### src/rtl/sym_match_counter_if.sv
// Handshake bundle between the symbol generator / player input side and the
// round controller: symbol and guess strobes in, round status and result out.
interface sym_match_counter_if #(
    parameter int CNT_W = 5
);
    logic             Start;
    logic [7:0]       TargetSymbol;
    logic             SymValid;
    logic [7:0]       Symbol;
    logic             GuessValid;
    logic [CNT_W-1:0] Guess;
    logic             Busy;
    logic [CNT_W-1:0] SymIndex;
    logic [CNT_W-1:0] MatchCount;
    logic             RoundDone;
    logic             ResultValid;
    logic             Correct;

    modport master (
        output Start, TargetSymbol, SymValid, Symbol, GuessValid, Guess,
        input  Busy, SymIndex, MatchCount, RoundDone, ResultValid, Correct
    );

    modport slave (
        input  Start, TargetSymbol, SymValid, Symbol, GuessValid, Guess,
        output Busy, SymIndex, MatchCount, RoundDone, ResultValid, Correct
    );
endinterface

### src/rtl/sym_match_counter.sv
// Round controller: latches a target, counts matching symbols over a fixed
// round length, then judges the player's guess against the true count.
module sym_match_counter #(
    parameter int ROUND_LEN = 16,
    parameter int CNT_W     = 5
) (
    input  logic                Clk,
    input  logic                Rst_n,
    sym_match_counter_if.slave  bus
);
    typedef enum logic [1:0] {IDLE, COUNT, WAIT_GUESS, RESULT} state_t;

    localparam logic [CNT_W-1:0] LAST_IDX = CNT_W'(ROUND_LEN - 1);

    state_t     state;
    logic [7:0] target;

    always_ff @(posedge Clk) begin
        if (!Rst_n) begin
            state           <= IDLE;
            target          <= 8'h00;
            bus.Busy        <= 1'b0;
            bus.SymIndex    <= '0;
            bus.MatchCount  <= '0;
            bus.RoundDone   <= 1'b0;
            bus.ResultValid <= 1'b0;
            bus.Correct     <= 1'b0;
        end else begin
            bus.RoundDone   <= 1'b0;
            bus.ResultValid <= 1'b0;
            case (state)
                IDLE, RESULT: begin
                    if (bus.Start) begin
                        target         <= bus.TargetSymbol;
                        bus.SymIndex   <= '0;
                        bus.MatchCount <= '0;
                        bus.Correct    <= 1'b0;
                        bus.Busy       <= 1'b1;
                        state          <= COUNT;
                    end
                end
                COUNT: begin
                    if (bus.SymValid) begin
                        bus.SymIndex <= bus.SymIndex + 1'b1;
                        if (bus.Symbol == target)
                            bus.MatchCount <= bus.MatchCount + 1'b1;
                        // Compare against the pre-increment index so the pulse
                        // lines up with the last symbol being consumed.
                        if (bus.SymIndex == LAST_IDX) begin
                            bus.RoundDone <= 1'b1;
                            state         <= WAIT_GUESS;
                        end
                    end
                end
                WAIT_GUESS: begin
                    if (bus.GuessValid) begin
                        bus.Correct     <= (bus.Guess == bus.MatchCount);
                        bus.ResultValid <= 1'b1;
                        bus.Busy        <= 1'b0;
                        state           <= RESULT;
                    end
                end
                default: state <= IDLE;
            endcase
        end
    end
endmodule

### src/flat_wrapper.sv
// flat-port wrapper written by rule: the top's interface ports become plain ports
module sym_match_counter_flat 
#(
    parameter int ROUND_LEN = 16,
    parameter int CNT_W     = 5
)
  (Clk, Rst_n, bus_Start, bus_TargetSymbol, bus_SymValid, bus_Symbol, bus_GuessValid, bus_Guess, bus_Busy, bus_SymIndex, bus_MatchCount, bus_RoundDone, bus_ResultValid, bus_Correct);
  sym_match_counter_if #(.CNT_W(CNT_W)) bus_i ();
  input  logic Clk;
  input  logic Rst_n;
  input wire logic [$bits(bus_i.Start)-1:0] bus_Start;
  input wire logic [$bits(bus_i.TargetSymbol)-1:0] bus_TargetSymbol;
  input wire logic [$bits(bus_i.SymValid)-1:0] bus_SymValid;
  input wire logic [$bits(bus_i.Symbol)-1:0] bus_Symbol;
  input wire logic [$bits(bus_i.GuessValid)-1:0] bus_GuessValid;
  input wire logic [$bits(bus_i.Guess)-1:0] bus_Guess;
  output wire logic [$bits(bus_i.Busy)-1:0] bus_Busy;
  output wire logic [$bits(bus_i.SymIndex)-1:0] bus_SymIndex;
  output wire logic [$bits(bus_i.MatchCount)-1:0] bus_MatchCount;
  output wire logic [$bits(bus_i.RoundDone)-1:0] bus_RoundDone;
  output wire logic [$bits(bus_i.ResultValid)-1:0] bus_ResultValid;
  output wire logic [$bits(bus_i.Correct)-1:0] bus_Correct;
  assign bus_i.Start = bus_Start;
  assign bus_i.TargetSymbol = bus_TargetSymbol;
  assign bus_i.SymValid = bus_SymValid;
  assign bus_i.Symbol = bus_Symbol;
  assign bus_i.GuessValid = bus_GuessValid;
  assign bus_i.Guess = bus_Guess;
  assign bus_Busy = bus_i.Busy;
  assign bus_SymIndex = bus_i.SymIndex;
  assign bus_MatchCount = bus_i.MatchCount;
  assign bus_RoundDone = bus_i.RoundDone;
  assign bus_ResultValid = bus_i.ResultValid;
  assign bus_Correct = bus_i.Correct;
  sym_match_counter #(.ROUND_LEN(ROUND_LEN), .CNT_W(CNT_W)) u_core (.Clk(Clk), .Rst_n(Rst_n), .bus(bus_i));
endmodule
### config.mk
export PLATFORM = ihp-sg13g2
export DESIGN_NAME = sym_match_counter_flat
export DESIGN_NICKNAME = d
export VERILOG_FILES = /design/src/rtl/sym_match_counter_if.sv /design/src/rtl/sym_match_counter.sv /design/src/flat_wrapper.sv
export SDC_FILE = /design/constraint.sdc
export NUM_CORES = 1
export LEC_CHECK = 0
export ABC_AREA = 1
export BUFFER_PORTS_ARGS = -buffer_cell sg13g2_buf_2
export CAP_MARGIN = 10
export CORE_AREA = 30 30 99 102
export DETAILED_ROUTE_END_ITERATION = 8
export DIE_AREA = 0 0 129 132
export PLACE_DENSITY = 0.9
export RECOVER_POWER = 100
export SLEW_MARGIN = 40
export SYNTH_ARGS = -nofsm -noshare
export SYNTH_HDL_FRONTEND = slang
export SYNTH_SLANG_ARGS = --single-unit
### constraint.sdc
create_clock -name Clk -period 1.3 [get_ports Clk]
set_input_delay 0.065 -clock Clk [delete_from_list [all_inputs] [get_ports Clk]]
set_output_delay 0.065 -clock Clk [all_outputs]
set_load 0.05 [all_outputs]
# After elaboration in Yosys (flattened, before gate mapping)
# Cells that the tools add are included.
# W data, S select, Z words.
# word_totals
regBits	24
in_bits	26
wordCells	51
# classes
add_sub_neg	2
n_eq_ne	11
n_mux	19
reduce_logical	11
# op_table
cell	count
$mux W5	4
$pmux W5 S2	2
$add A5 B1 Y5 const B	2
$reduce_and A3 Y1	3
$eq A8 B8 Y1	1
$mux W2	4
$reduce_and A4 Y1	2
$mux W1	6
$ne A2 B2 Y1 const B	3
$pmux W2 S3	1
$eq A5 B4 Y1 const B	1
$eq A5 B5 Y1	1
$eq A2 B2 Y1 const B	2
$ne A2 B1 Y1 const B	2
$pmux W1 S2	2
$reduce_and A2 Y1	2
$reduce_bool A2 Y1	2
$eq A2 B1 Y1 const B	1
$logic_not A2 Y1	1
$reduce_or A2 Y1	1

# Depth between registers and ports, before layout
# Gate-level depths: netlist of run 1.
# depth
word_depth	4
mapped_depth	9
ltp_nobuf	9

# Worst setup path before layout of run 1
# No wires, ideal clock.
# synth_path
kind	flip-flop to flip-flop
from	register u_core.bus.SymIndex[0] (netlist name)
to	register u_core.state[1]
arrival_time_ps	941
path_slack_ps	235
path_stages_with_launch	8
n_path_buf	0
path_cell_list	dfrbpq_1 -> nand2_2 -> nor2b_1 -> nand2_1 -> nor2_1 -> nand3_1 -> nand3_1 -> nor2b_1
# synth_via
elab_chain_len	3
# synth_lines
item	line	text
$eq A5 B4 Y1	sym_match_counter.sv:49	if (bus.SymIndex == LAST_IDX) begin
$ne A2 B1 Y1 (no source line)	n/a	
$reduce_and A4 Y1 (no source line)	n/a	
to (signal assigned)	sym_match_counter.sv:51	state <= WAIT_GUESS;
to (signal assigned)	sym_match_counter.sv:60	state <= RESULT;
to (signal assigned)	sym_match_counter.sv:63	default: state <= IDLE;
to (decl)	sym_match_counter.sv:15	state_t state;
# No other way between the ends.
# A chain may end at the register's enable or synchronous reset.

# Worst setup path after layout of run 1
# layout_path
from	register u_core.state[1]
to	register u_core.bus.SymIndex[3] (netlist name)
# layout_via
elab_chain_len	4
word_cells_on_any_way	9
classes_between	eq/ne (4); mux (1); reduce/logical (4)
# layout_lines
item	line	text
from (signal assigned)	sym_match_counter.sv:20	state <= IDLE;
from (signal assigned)	sym_match_counter.sv:39	state <= COUNT;
from (signal assigned)	sym_match_counter.sv:51	
$eq A2 B2 Y1 or $logic_not A2 Y1 (tied branches)	sym_match_counter.sv:31	case (state)
$reduce_or A2 Y1	sym_match_counter.sv:31	
$ne A2 B2 Y1 (no source line) or $reduce_bool A2 Y1 (tied branches)	n/a	
$reduce_and A3 Y1 (no source line)	n/a	
# Parallel ways exist; a longest one is shown, timed or not.

==> summary.md, run 1 <==
| Metric | Value |
|---|---|
| Outcome | `finished, final reports clean` |
| Top-area cell type share of the netlist area | `0.486` |
| Worst EP required | `about 1.4 ns` |
| CTS tree | `done` |
| Final clock skew | `0.00532 ns` |
| Gpl congestion | `roughly 0.52` |
| CP max FO | `8` |
| Final period util | `0.888` |
| FF-to-FF Start | `u_core.state[1]$_SDFFE_PN0P_` |
| WP data arrival | `approximately 1.2 ns` |
| Row Count | `18` |
| Metal2 Routed Length | `~2.8 mm` |
| Initial detailed-routing violation count | `27` |
| Worst Hold Class | `input port to flip-flop` |
| Well tap count | `0` |
| Metal3 WL post-DR | `approximately 2.0 mm` |
| Max-slew headroom | `0.906` |
| Vias in the first global route | `1,181` |
| PD cells | `a little over 500 nW/um^2` |
| Syn avg cell area | `15.2 um^2` |
| Max Cap Viol | `0` |
| Routed WL | `roughly 4.9 mm` |
| Vias | `~1,200` |
| Cells after Synth | `159` |
| Bufs on Longest Clock Path | `2` |
| Initial antenna violation count | `0` |
| GRT Total Usage | `0.0412` |
| Final min period | `approximately 1.2 ns` |
| CTS buffer count | `5` |
| Worst-Skew Late Latency | `about 0.2 ns` |
| Final Hold Viols | `0` |
| Largest net degree at the start of global routing | `9` |
| Die Area | `between 15,000 and 20,000 um^2` |
| Port-buffer cells | `39` |
| DP HPWL | `~4.2 mm` |
| # diodes | `0` |
| Crit-path cells | `inv_1 > nor2_1 > nor2_2 > nand2_2 > nand2_2 > buf_1 > inv_4 > nor2b_1 > nor2_2 > nor3_2` |
| CP max stage cell | `dfrbpq_1` |
| Clock sinks | `24` |
| CTS Hold Bufs | `0` |
| Metal4 WL | `about 120 um` |
| Final #Nets | `~260` |
| CP Launch Type | `flip-flop` |
| Total negative setup slack | `0 ns` |
| Reg clk slew, reported paths | `0.07 ns` |
| Initial Util | `0.518` |
| Synth-to-layout area growth | `21.0%` |
| Core Region | `~4700 um^2` |
| WS Path Type | `flip-flop to flip-flop` |
| Cell area after layout | `around 2900 um^2` |
| Seq cells post-synth | `24` |
| Post-synth cell types | `26` |
| First-pass GRT wire length | `roughly 7.6 mm` |
| Via-per-instance ratio | `about 5.1` |
| CP Capture Type | `flip-flop` |
| Synth top area cells | `dfrbpq_1 (49%), a21oi_1 (7.5%), nand2_1 (6.3%)` |
| Overall power | `1.51 mW` |
| PostCTS Resize Cnt | `0` |
| Die Y | `between 100 and 150 um` |
| I/O Pins | `40` |
| Worst slew pin tran | `around 0.24 ns` |
| Origin of the worst setup path | `u_core.state[1]$_SDFFE_PN0P_` |
| Most numerous cell in the Yosys netlist | `dfrbpq_1` |
| Max Slew Vio Count | `0` |
| Residual DRC | `0` |
| Share of layout cells above drive strength 1 | `0.180` |
| DR WL/cell | `around 21 um` |
| Yosys Warn Count | `1` |
| Prevailing post-synth register cell | `dfrbpq_1` |
| Placed Instances | `223` |
| Layout Cells excl Fill | `approximately 230` |
| FF-to-FF path depth | `10` |
| RSZ-0062 raised after global routing | `no` |
| Placed Area | `2930 um^2` |
| Drt pass-1 iters | `4` |
| R2R Path End | `u_core.bus.SymIndex[3]$_SDFFE_PN0P_` |
| Worst setup path endpoint | `u_core.bus.SymIndex[3]$_SDFFE_PN0P_` |
| Remaining antenna violation count | `0` |
| Worst VDD drop | `~5.7 mV` |
| Sequential share of the synthesized area | `0.486` |
| Pins over their fanout limit | `0` |
| CTS Root Cell | `buf_2` |
| Leak Pwr | `about 120 nW` |
| CTS H-tree depth | `2` |
| List of most frequent post-synthesis cells | `dfrbpq_1 (24), nand2_1 (21), a21oi_1 (20), inv_1 (15), o21ai_1 (13)` |
| Final setup fails | `0` |
| Setup Fix Bufs, Post-CTS | `0` |
| Grt ovf | `0` |
| Syn Std Cell Area | `around 2400 um^2` |
| R2r setup slk | `~0.15 ns` |
| CP peak stage delay | `approximately 0.20 ns` |
| Fmax | `867 MHz` |
| Die W | `129 um` |
| Yosys top cell by area | `dfrbpq_1` |
-- critical path, delay by kind of cell (launching register included) --
kind,cells,cell delay (ns)
buffers and inverters,3,0.24
DFF,1,0.20
and+or+nand+nor,7,0.60
-- layout by cell type (no fill, tap or decap), types with 2 or more instances in the layout --
master	netlist	layout
xnor2_1	10	10
nand2_1	21	24
o21ai_1	13	13
nand3_1	10	10
nor2_1	9	9
nor3_1	2	3
nor2_2	4	4
nor3_2	3	2
nor2b_1	5	6
a21oi_1	20	20
inv_1	15	16
buf_1	1	19
dfrbpq_1	24	24
buf_2	0	30
tiehi	1	24
nand2_2	6	3
nand2b_1	4	4
-- power breakdown --
part           switching, mW  internal (mW)
Sequential            0.0194           1.05
Clock                  0.147         0.0770
Combinational          0.138         0.0797
Total                  0.304           1.21
-- metrics by stage --
stage | util | setup WS, ns | hold slack (ns)
floorplan | - | 0.235 | 0.152
global placement | 0.627 | 0.247 | 0.272
detailed placement | 0.627 | 0.173 | 0.273
CTS | 0.637 | 0.152 | 0.0515
global route | 0.627 | 0.0518 | 0.0432
finish | 0.627 | 0.146 | 0.0529
-- worst min-delay path by stage --
stage / from / to / slack [ns] / cells after the start
floorplan: Rst_n / u_core.target[2]$_SDFFE_PN0P_ / 0.15 / 2
global placement: bus_SymValid / u_core.bus.RoundDone$_SDFF_PN0_ / 0.27 / 3
detailed placement: Rst_n / u_core.bus.SymIndex[0]$_SDFFE_PN0P_ / 0.27 / 3
CTS: bus_SymValid / u_core.bus.RoundDone$_SDFF_PN0_ / 0.05 / 3
global route: Rst_n / u_core.bus.MatchCount[0]$_SDFFE_PN0P_ / 0.04 / 3
finish: Rst_n / u_core.bus.MatchCount[0]$_SDFFE_PN0P_ / 0.05 / 3
-- cell families after synthesis --
kind of cell | count (synthesis) | synth area share
xor+xnor | 10 | 0.0600
compound gates | 34 | 0.128
buf+inv | 20 | 0.0600
simple gates | 70 | 0.263
other cells | 1 | 0.00300
flops | 24 | 0.486
-- state kept, by name, summed over array words and instances (netlist names) --
signal	flops
u_core.bus.Busy	1
u_core.bus.Correct	1
u_core.bus.MatchCount	5
u_core.bus.ResultValid	1
u_core.bus.RoundDone	1
u_core.bus.SymIndex	5
u_core.state	2
u_core.target	8
-- cell type report --
class | count | area, um^2
Multi-Input combinational cell | 114 | 1070
Timing Repair Buffer | 44 | 365
Fill cell | 278 | 1740
Clock buffer | 5 | 45.4
Inverter | 17 | 98.0
Sequential cell | 24 | 1180
Tie cell | 24 | 174
-- layer usage --
| metal | GRT usage | part of all wire |
|---|---|---|
| Metal4 | 0 | 0.025 |
| Metal5 | 0 | 0 |
| Metal3 | 0.0575 | 0.40 |
| Metal2 | 0.113 | 0.57 |
Power figures use the tool's default switching activity.
==> run 2: changes to the inputs <==
--- a/config.mk
+++ b/config.mk
@@ -8,12 +8,13 @@
 export ABC_AREA = 1
 export BUFFER_PORTS_ARGS = -buffer_cell sg13g2_buf_2
 export CAP_MARGIN = 10
-export CORE_AREA = 30 30 99 102
+export CORE_AREA = 30 30 102 105
 export DETAILED_ROUTE_END_ITERATION = 8
-export DIE_AREA = 0 0 129 132
-export PLACE_DENSITY = 0.9
+export DIE_AREA = 0 0 132 135
+export PLACE_DENSITY = 0.87
 export RECOVER_POWER = 100
 export SLEW_MARGIN = 40
 export SYNTH_ARGS = -nofsm -noshare
 export SYNTH_HDL_FRONTEND = slang
 export SYNTH_SLANG_ARGS = --single-unit
+export TNS_END_PERCENT = 30
==> constraint.sdc (replaced) <==
create_clock -name Clk -period 0.9 [get_ports Clk]
set_input_delay 0.045 -clock Clk [delete_from_list [all_inputs] [get_ports Clk]]
set_output_delay 0.045 -clock Clk [all_outputs]
set_load 0.05 [all_outputs]
==> summary.md, run 2 (same netlist as run 1, synthesis figures left out) <==
| Metric | Value |
|---|---|
| Drt pass-1 iters | `4` |
| Die W | `roughly 130 um` |
| Fmax | `1020 MHz` |
| Vias in the first global route | `1,284` |
| First-pass GRT wire length | `8.05 mm` |
| Total negative setup slack | `-0.936 ns` |
| RSZ-0062 raised after global routing | `yes` |
| CTS H-tree depth | `2` |
| Top reg by flops | `u_core.target` |
| Initial Util | `0.471` |
| Final period util | `1.09` |
| Metal3 WL post-DR | `2.12 mm` |
| Crit-path cells | `nor2b_2 > nor2_2 > nand2_2 > nand2_2 > buf_8 > nand4_1 > nand2_1 > nor2b_1` |
| WS Path Type | `flip-flop to flip-flop` |
| Bufs on Longest Clock Path | `2` |
| Well tap count | `0` |
| Clock sinks | `24` |
| PD cells | `744 nW/um^2` |
| Overall power | `between 2 and 2.5 mW` |
| WP data arrival | `1.06 ns` |
| Synth-to-layout area growth | `37.4%` |
| Routed WL | `5.22 mm` |
| Grt ovf | `0` |
| Gpl congestion | `slightly above 0.5` |
| Outcome | `complete, but fails checks` |
| Initial detailed-routing violation count | `between 60 and 70` |
| Max Used Layer | `Metal4` |
| Worst VDD drop | `roughly 7 mV` |
| Worst Hold Class | `input port to flip-flop` |
| Max Slew Vio Count | `0` |
| # diodes | `0` |
| I/O Pins | `40` |
| Cell family with most CP delay | `simple AND/OR/NAND/NOR gates` |
| Leak Pwr | `roughly 130 nW` |
| Final clock skew | `between 0.003 and 0.004 ns` |
| Metal2 Routed Length | `roughly 3 mm` |
| CP Capture Type | `flip-flop` |
| Port-buffer cells | `39` |
| CP peak stage delay | `approximately 0.20 ns` |
| Worst hold start | `Rst_n` |
| Remaining antenna violation count | `0` |
| CP max FO | `7` |
| Final setup fails | `19` |
| Vias | `between 1,000 and 1,500` |
| DR WL/cell | `approximately 20 um` |
| Reg clk slew, reported paths | `around 0.05 ns` |
| CTS Root Cell | `buf_4` |
| WP buf/inv | `1` |
| CTS tree | `done` |
| Die Area | `approximately 18,000 um^2` |
| Final Hold Viols | `0` |
| Dpl ws | `-0.0580 ns` |
| Max-slew headroom | `0.903` |
| CP Launch Type | `flip-flop` |
| Most common cell after layout, fill and taps aside | `buf_1` |
| Metal4 WL | `162 um` |
| Area of the multi-input gates | `~1100 um^2` |
| GRT Total Usage | `0.0414` |
| Max Cap Viol | `0` |
| DP HPWL | `4.20 mm` |
| Reg area | `1190 um^2` |
| CP max stage cell | `dfrbpq_2` |
| Initial antenna violation count | `0` |
| Row Count | `19` |
| Leading cell types in the layout, fill and taps excluded | `buf_1 (40), buf_2 (28), tiehi (24)` |
| Die Y | `135 um` |
| CTS buffer count | `5` |
| Pins over their fanout limit | `0` |
| Worst-Skew Late Latency | `0.19 ns` |
| Final #Nets | `about 280` |
| Final min period | `0.982 ns` |
| Max reg flops | `8` |
| Worst EP required | `around 1 ns` |
| Setup ws final | `-0.0822 ns` |
| Failing checks | `setup timing` |
| Core Region | `5140 um^2` |
| Largest net degree at the start of global routing | `9` |
| Origin of the worst setup path | `u_core.state[0]$_SDFFE_PN0P_` |
| Worst slew pin tran | `0.243 ns` |
| Via-per-instance ratio | `about 4.9` |
| Share of layout cells above drive strength 1 | `0.285` |
| Residual DRC | `0` |
| CP dominant cell by count | `nand2_2` |
| CTS Hold Bufs | `0` |
| Regs by FF count | `u_core.target (8), u_core.bus.MatchCount (5), u_core.bus.SymIndex (5)` |
| FF-to-FF Start | `u_core.state[0]$_SDFFE_PN0P_` |
| Fillers | `roughly 280` |
-- run 2: changes by cell type in the layout (fill, tap and decap cells not counted), sizes merged --
cell  change
buf      +28
-- run 2: metal layers --
| metal | global-route usage | vias up |
|---|---|---|
| Metal5 | 0 | - |
| Metal4 | 0 | 0 |
| Metal3 | 0.0611 | 30 |
| Metal2 | 0.111 | 511 |
| Metal1 | - | 707 |
-- run 2: what timing repair did --
| action | CTS | global route |
|---|---|---|
| setup buffers | 2 | 0 |
| resized for setup | 5 | 9 |
| gates cloned | 0 | 0 |
| pin swaps | 2 | 5 |
| endpoints found under the setup margin | 21 | 21 |
-- run 2: through the flow --
| step | instance area [um^2] | hold slack, ns | utilization | std cells |
|---|---|---|---|---|
| 6_report | 3320 | 0.0493 | 0.647 | 256 |
| 5_1_grt | 3320 | 0.0378 | 0.647 | 256 |
| 4_1_cts | 3290 | 0.0378 | 0.641 | 256 |
| 3_5_place_dp | 3160 | 0.248 | 0.615 | 246 |
| 3_3_place_gp | 3160 | 0.246 | 0.615 | 246 |
| 2_1_floorplan | 2610 | 0.132 | - | 182 |
-- run 2: worst paths after layout --
check,to,slack [ns],depth (start not counted)
max,u_core.bus.MatchCount[0]$_SDFFE_PN0P_,-0.08,8
min,u_core.bus.MatchCount[0]$_SDFFE_PN0P_,0.05,3
max reg2reg,u_core.bus.MatchCount[0]$_SDFFE_PN0P_,-0.08,8
min reg2reg,u_core.target[3]$_SDFFE_PN0P_,0.30,2
-- run 2: cell type report --
cell class | instances | share of cell area
Timing Repair Buffer | 69 | 0.186
Inverter | 17 | 0.0322
Tie cell | 24 | 0.0524
Clock buffer | 8 | 0.0284
Multi-Input combinational cell | 114 | 0.343
Sequential cell | 24 | 0.358
-- run 2: power breakdown --
group,switching (mW),internal (mW)
logic,0.241,0.200
registers,0.0286,1.53
clock network,0.231,0.242
total,0.500,1.97
-- run 2: worst min-delay path: cells and delay by family --
family | cells | cell delay (ns)
and+or+nand+nor | 2 | 0.08
buffers and inverters | 1 | 0.09
==> run 3: changes to the inputs <==
--- a/config.mk
+++ b/config.mk
@@ -11,10 +11,9 @@
 export CORE_AREA = 30 30 102 105
 export DETAILED_ROUTE_END_ITERATION = 8
 export DIE_AREA = 0 0 132 135
+export MAX_ROUTING_LAYER = Metal4
 export PLACE_DENSITY = 0.87
-export RECOVER_POWER = 100
 export SLEW_MARGIN = 40
 export SYNTH_ARGS = -nofsm -noshare
 export SYNTH_HDL_FRONTEND = slang
 export SYNTH_SLANG_ARGS = --single-unit
-export TNS_END_PERCENT = 30
==> summary.md, run 3 (same netlist as run 1, synthesis figures left out) <==
| Metric | Value |
|---|---|
| DP HPWL | `approximately 4.2 mm` |
| RSZ-0062 raised after global routing | `yes` |
| Vias | `1,238` |
| Reg area | `~1200 um^2` |
| Reg clk slew, reported paths | `roughly 0.040 ns` |
| CP peak stage delay | `0.20 ns` |
| Most common cell after layout, fill and taps aside | `buf_2` |
| CTS buffer count | `5` |
| Placed Area | `~3200 um^2` |
| Worst hold slack | `~0.046 ns` |
| Top reg by flops | `u_core.target` |
| First-pass GRT wire length | `between 8 and 9 mm` |
| R2r setup slk | `-0.08 ns` |
| Die W | `roughly 130 um` |
| Worst EP required | `0.98 ns` |
| Area of the multi-input gates | `1140 um^2` |
| Final Hold Viols | `0` |
| Placed Instances | `roughly 250` |
| Layout Cells excl Fill | `between 200 and 300` |
| Vias in the first global route | `about 1,300` |
| Final setup fails | `19` |
| R2R Path End | `u_core.bus.MatchCount[0]$_SDFFE_PN0P_` |
| Leak Pwr | `129 nW` |
| Gpl congestion | `about 0.63` |
| Remaining antenna violation count | `0` |
| Clock sinks | `24` |
| Port-buffer cells | `39` |
| Core Region | `around 5100 um^2` |
| Dpl ws | `-0.0580 ns` |
| Fillers | `roughly 270` |
| Largest net degree at the start of global routing | `9` |
| Max reg flops | `8` |
| I/O Pins | `40` |
| Final period util | `1.09` |
| Leading cell types in the layout, fill and taps excluded | `buf_2 (41), buf_1 (27), tiehi (24)` |
| Max Cap Viol | `0` |
| CP Capture Type | `flip-flop` |
| Initial antenna violation count | `0` |
| Worst Hold Class | `input port to flip-flop` |
| Via-per-instance ratio | `around 4.8` |
| Setup ws final | `-0.0826 ns` |
| Final clock skew | `0.00348 ns` |
| CTS tree | `done` |
| CP dominant cell by count | `nand2_2` |
| Regs by FF count | `u_core.target (8), u_core.bus.MatchCount (5), u_core.bus.SymIndex (5)` |
| Fmax | `around 1000 MHz` |
| WP buf/inv | `1` |
| Worst VDD drop | `11.0 mV` |
| # diodes | `0` |
| Worst setup path endpoint | `u_core.bus.MatchCount[0]$_SDFFE_PN0P_` |
| Share of layout cells above drive strength 1 | `0.336` |
| Failing checks | `setup timing` |
| CTS Root Cell | `buf_4` |
| Crit-path cells | `nor2b_2 > nor2_2 > nand2_2 > nand2_2 > buf_8 > nand4_1 > nand2_1 > nor2b_1` |
| Final #Nets | `between 200 and 300` |
| Worst slew pin tran | `~0.17 ns` |
| Final min period | `between 0.9 and 1 ns` |
| WS Path Type | `flip-flop to flip-flop` |
| Initial Util | `0.471` |
| Die Y | `135 um` |
| Worst-Skew Late Latency | `about 0.19 ns` |
| Max-slew headroom | `0.931` |
| Cell area after layout | `around 3300 um^2` |
| GRT Total Usage | `0.0577` |
| WP data arrival | `1.06 ns` |
| CP max stage cell | `dfrbpq_2` |
| Bufs on Longest Clock Path | `2` |
| PD cells | `~740 nW/um^2` |
| Overall power | `2.48 mW` |
| CTS H-tree depth | `2` |
| Critical Path Stages | `8` |
| DR WL/cell | `a little over 20 um` |
| Die Area | `around 18,000 um^2` |
| Outcome | `complete, but fails checks` |
| Well tap count | `0` |
| CP Launch Type | `flip-flop` |
| CP max FO | `7` |
| FF-to-FF Start | `u_core.state[0]$_SDFFE_PN0P_` |
| Row Count | `19` |
| CTS Hold Bufs | `0` |
| Residual DRC | `0` |
| FF-to-FF path depth | `8` |
| Origin of the worst setup path | `u_core.state[0]$_SDFFE_PN0P_` |
| Routed WL | `around 5.2 mm` |
| Grt ovf | `0` |
| Max Slew Vio Count | `0` |
| Initial detailed-routing violation count | `43` |
| Drt pass-1 iters | `4` |
| Synth-to-layout area growth | `38.4%` |
| Pins over their fanout limit | `0` |
| Cell family with most CP delay | `simple AND/OR/NAND/NOR gates` |
[run 3: cell types whose count changed in the layout (fill, tap and decap cells not counted)]
cell / delta
buf_1: -13
buf_2: +13
[run 3: cell type report]
cell class                 instances  share of cell area
timing repair buffer              69               0.191
tie                               24              0.0520
inverter                          17              0.0320
multi-input combinational        114               0.341
sequential                        24               0.356
clock buffer                       8              0.0282
[run 3: power by group]
part | switching [mW] | total [mW] | internal, mW
combinational | 0.240 | 0.443 | 0.203
clock | 0.233 | 0.475 | 0.242
sequential | 0.0283 | 1.56 | 1.53
total | 0.501 | 2.48 | 1.98
[run 3: through the flow]
step / utilization / TNS [ns]
2_1_floorplan: - / -0.0236
3_3_place_gp: 0.615 / -0.271
3_5_place_dp: 0.615 / -0.745
4_1_cts: 0.641 / -0.376
5_1_grt: 0.652 / -1.95
6_report: 0.652 / -0.912
[run 3: layer usage]
| metal | GRT usage | wire length (um) | part of all wire |
|---|---|---|---|
| Metal2 | 0.111 | 3030 | 0.58 |
| Metal4 | 0 | 107 | 0.021 |
| Metal5 | - | 0 | 0 |
| Metal3 | 0.0611 | 2070 | 0.40 |
[run 3: worst register-to-register path: cells and delay by family, from the launching register on]
family | cells | stage delay (ns)
and+or+nand+nor | 7 | 0.59
buffers and inverters | 1 | 0.09
DFF | 1 | 0.20
[run 3: worst min-delay path by stage]
stage | start | to | slack, ns | cells past startpoint
floorplan | Rst_n | u_core.target[2]$_SDFFE_PN0P_ | 0.13 | 2
global placement | Rst_n | u_core.bus.MatchCount[0]$_SDFFE_PN0P_ | 0.25 | 3
detailed placement | Rst_n | u_core.bus.MatchCount[0]$_SDFFE_PN0P_ | 0.25 | 3
CTS | Rst_n | u_core.bus.MatchCount[0]$_SDFFE_PN0P_ | 0.04 | 3
global route | bus_TargetSymbol[2] | u_core.target[2]$_SDFFE_PN0P_ | 0.04 | 3
finish | Rst_n | u_core.bus.MatchCount[0]$_SDFFE_PN0P_ | 0.05 | 3
[run 3: repair_timing]
action,CTS,global route
endpoints found under the hold margin,0,0
setup buffers,2,0
pin swaps,2,5
gates resized for setup,5,9
endpoints found under the setup margin,21,21
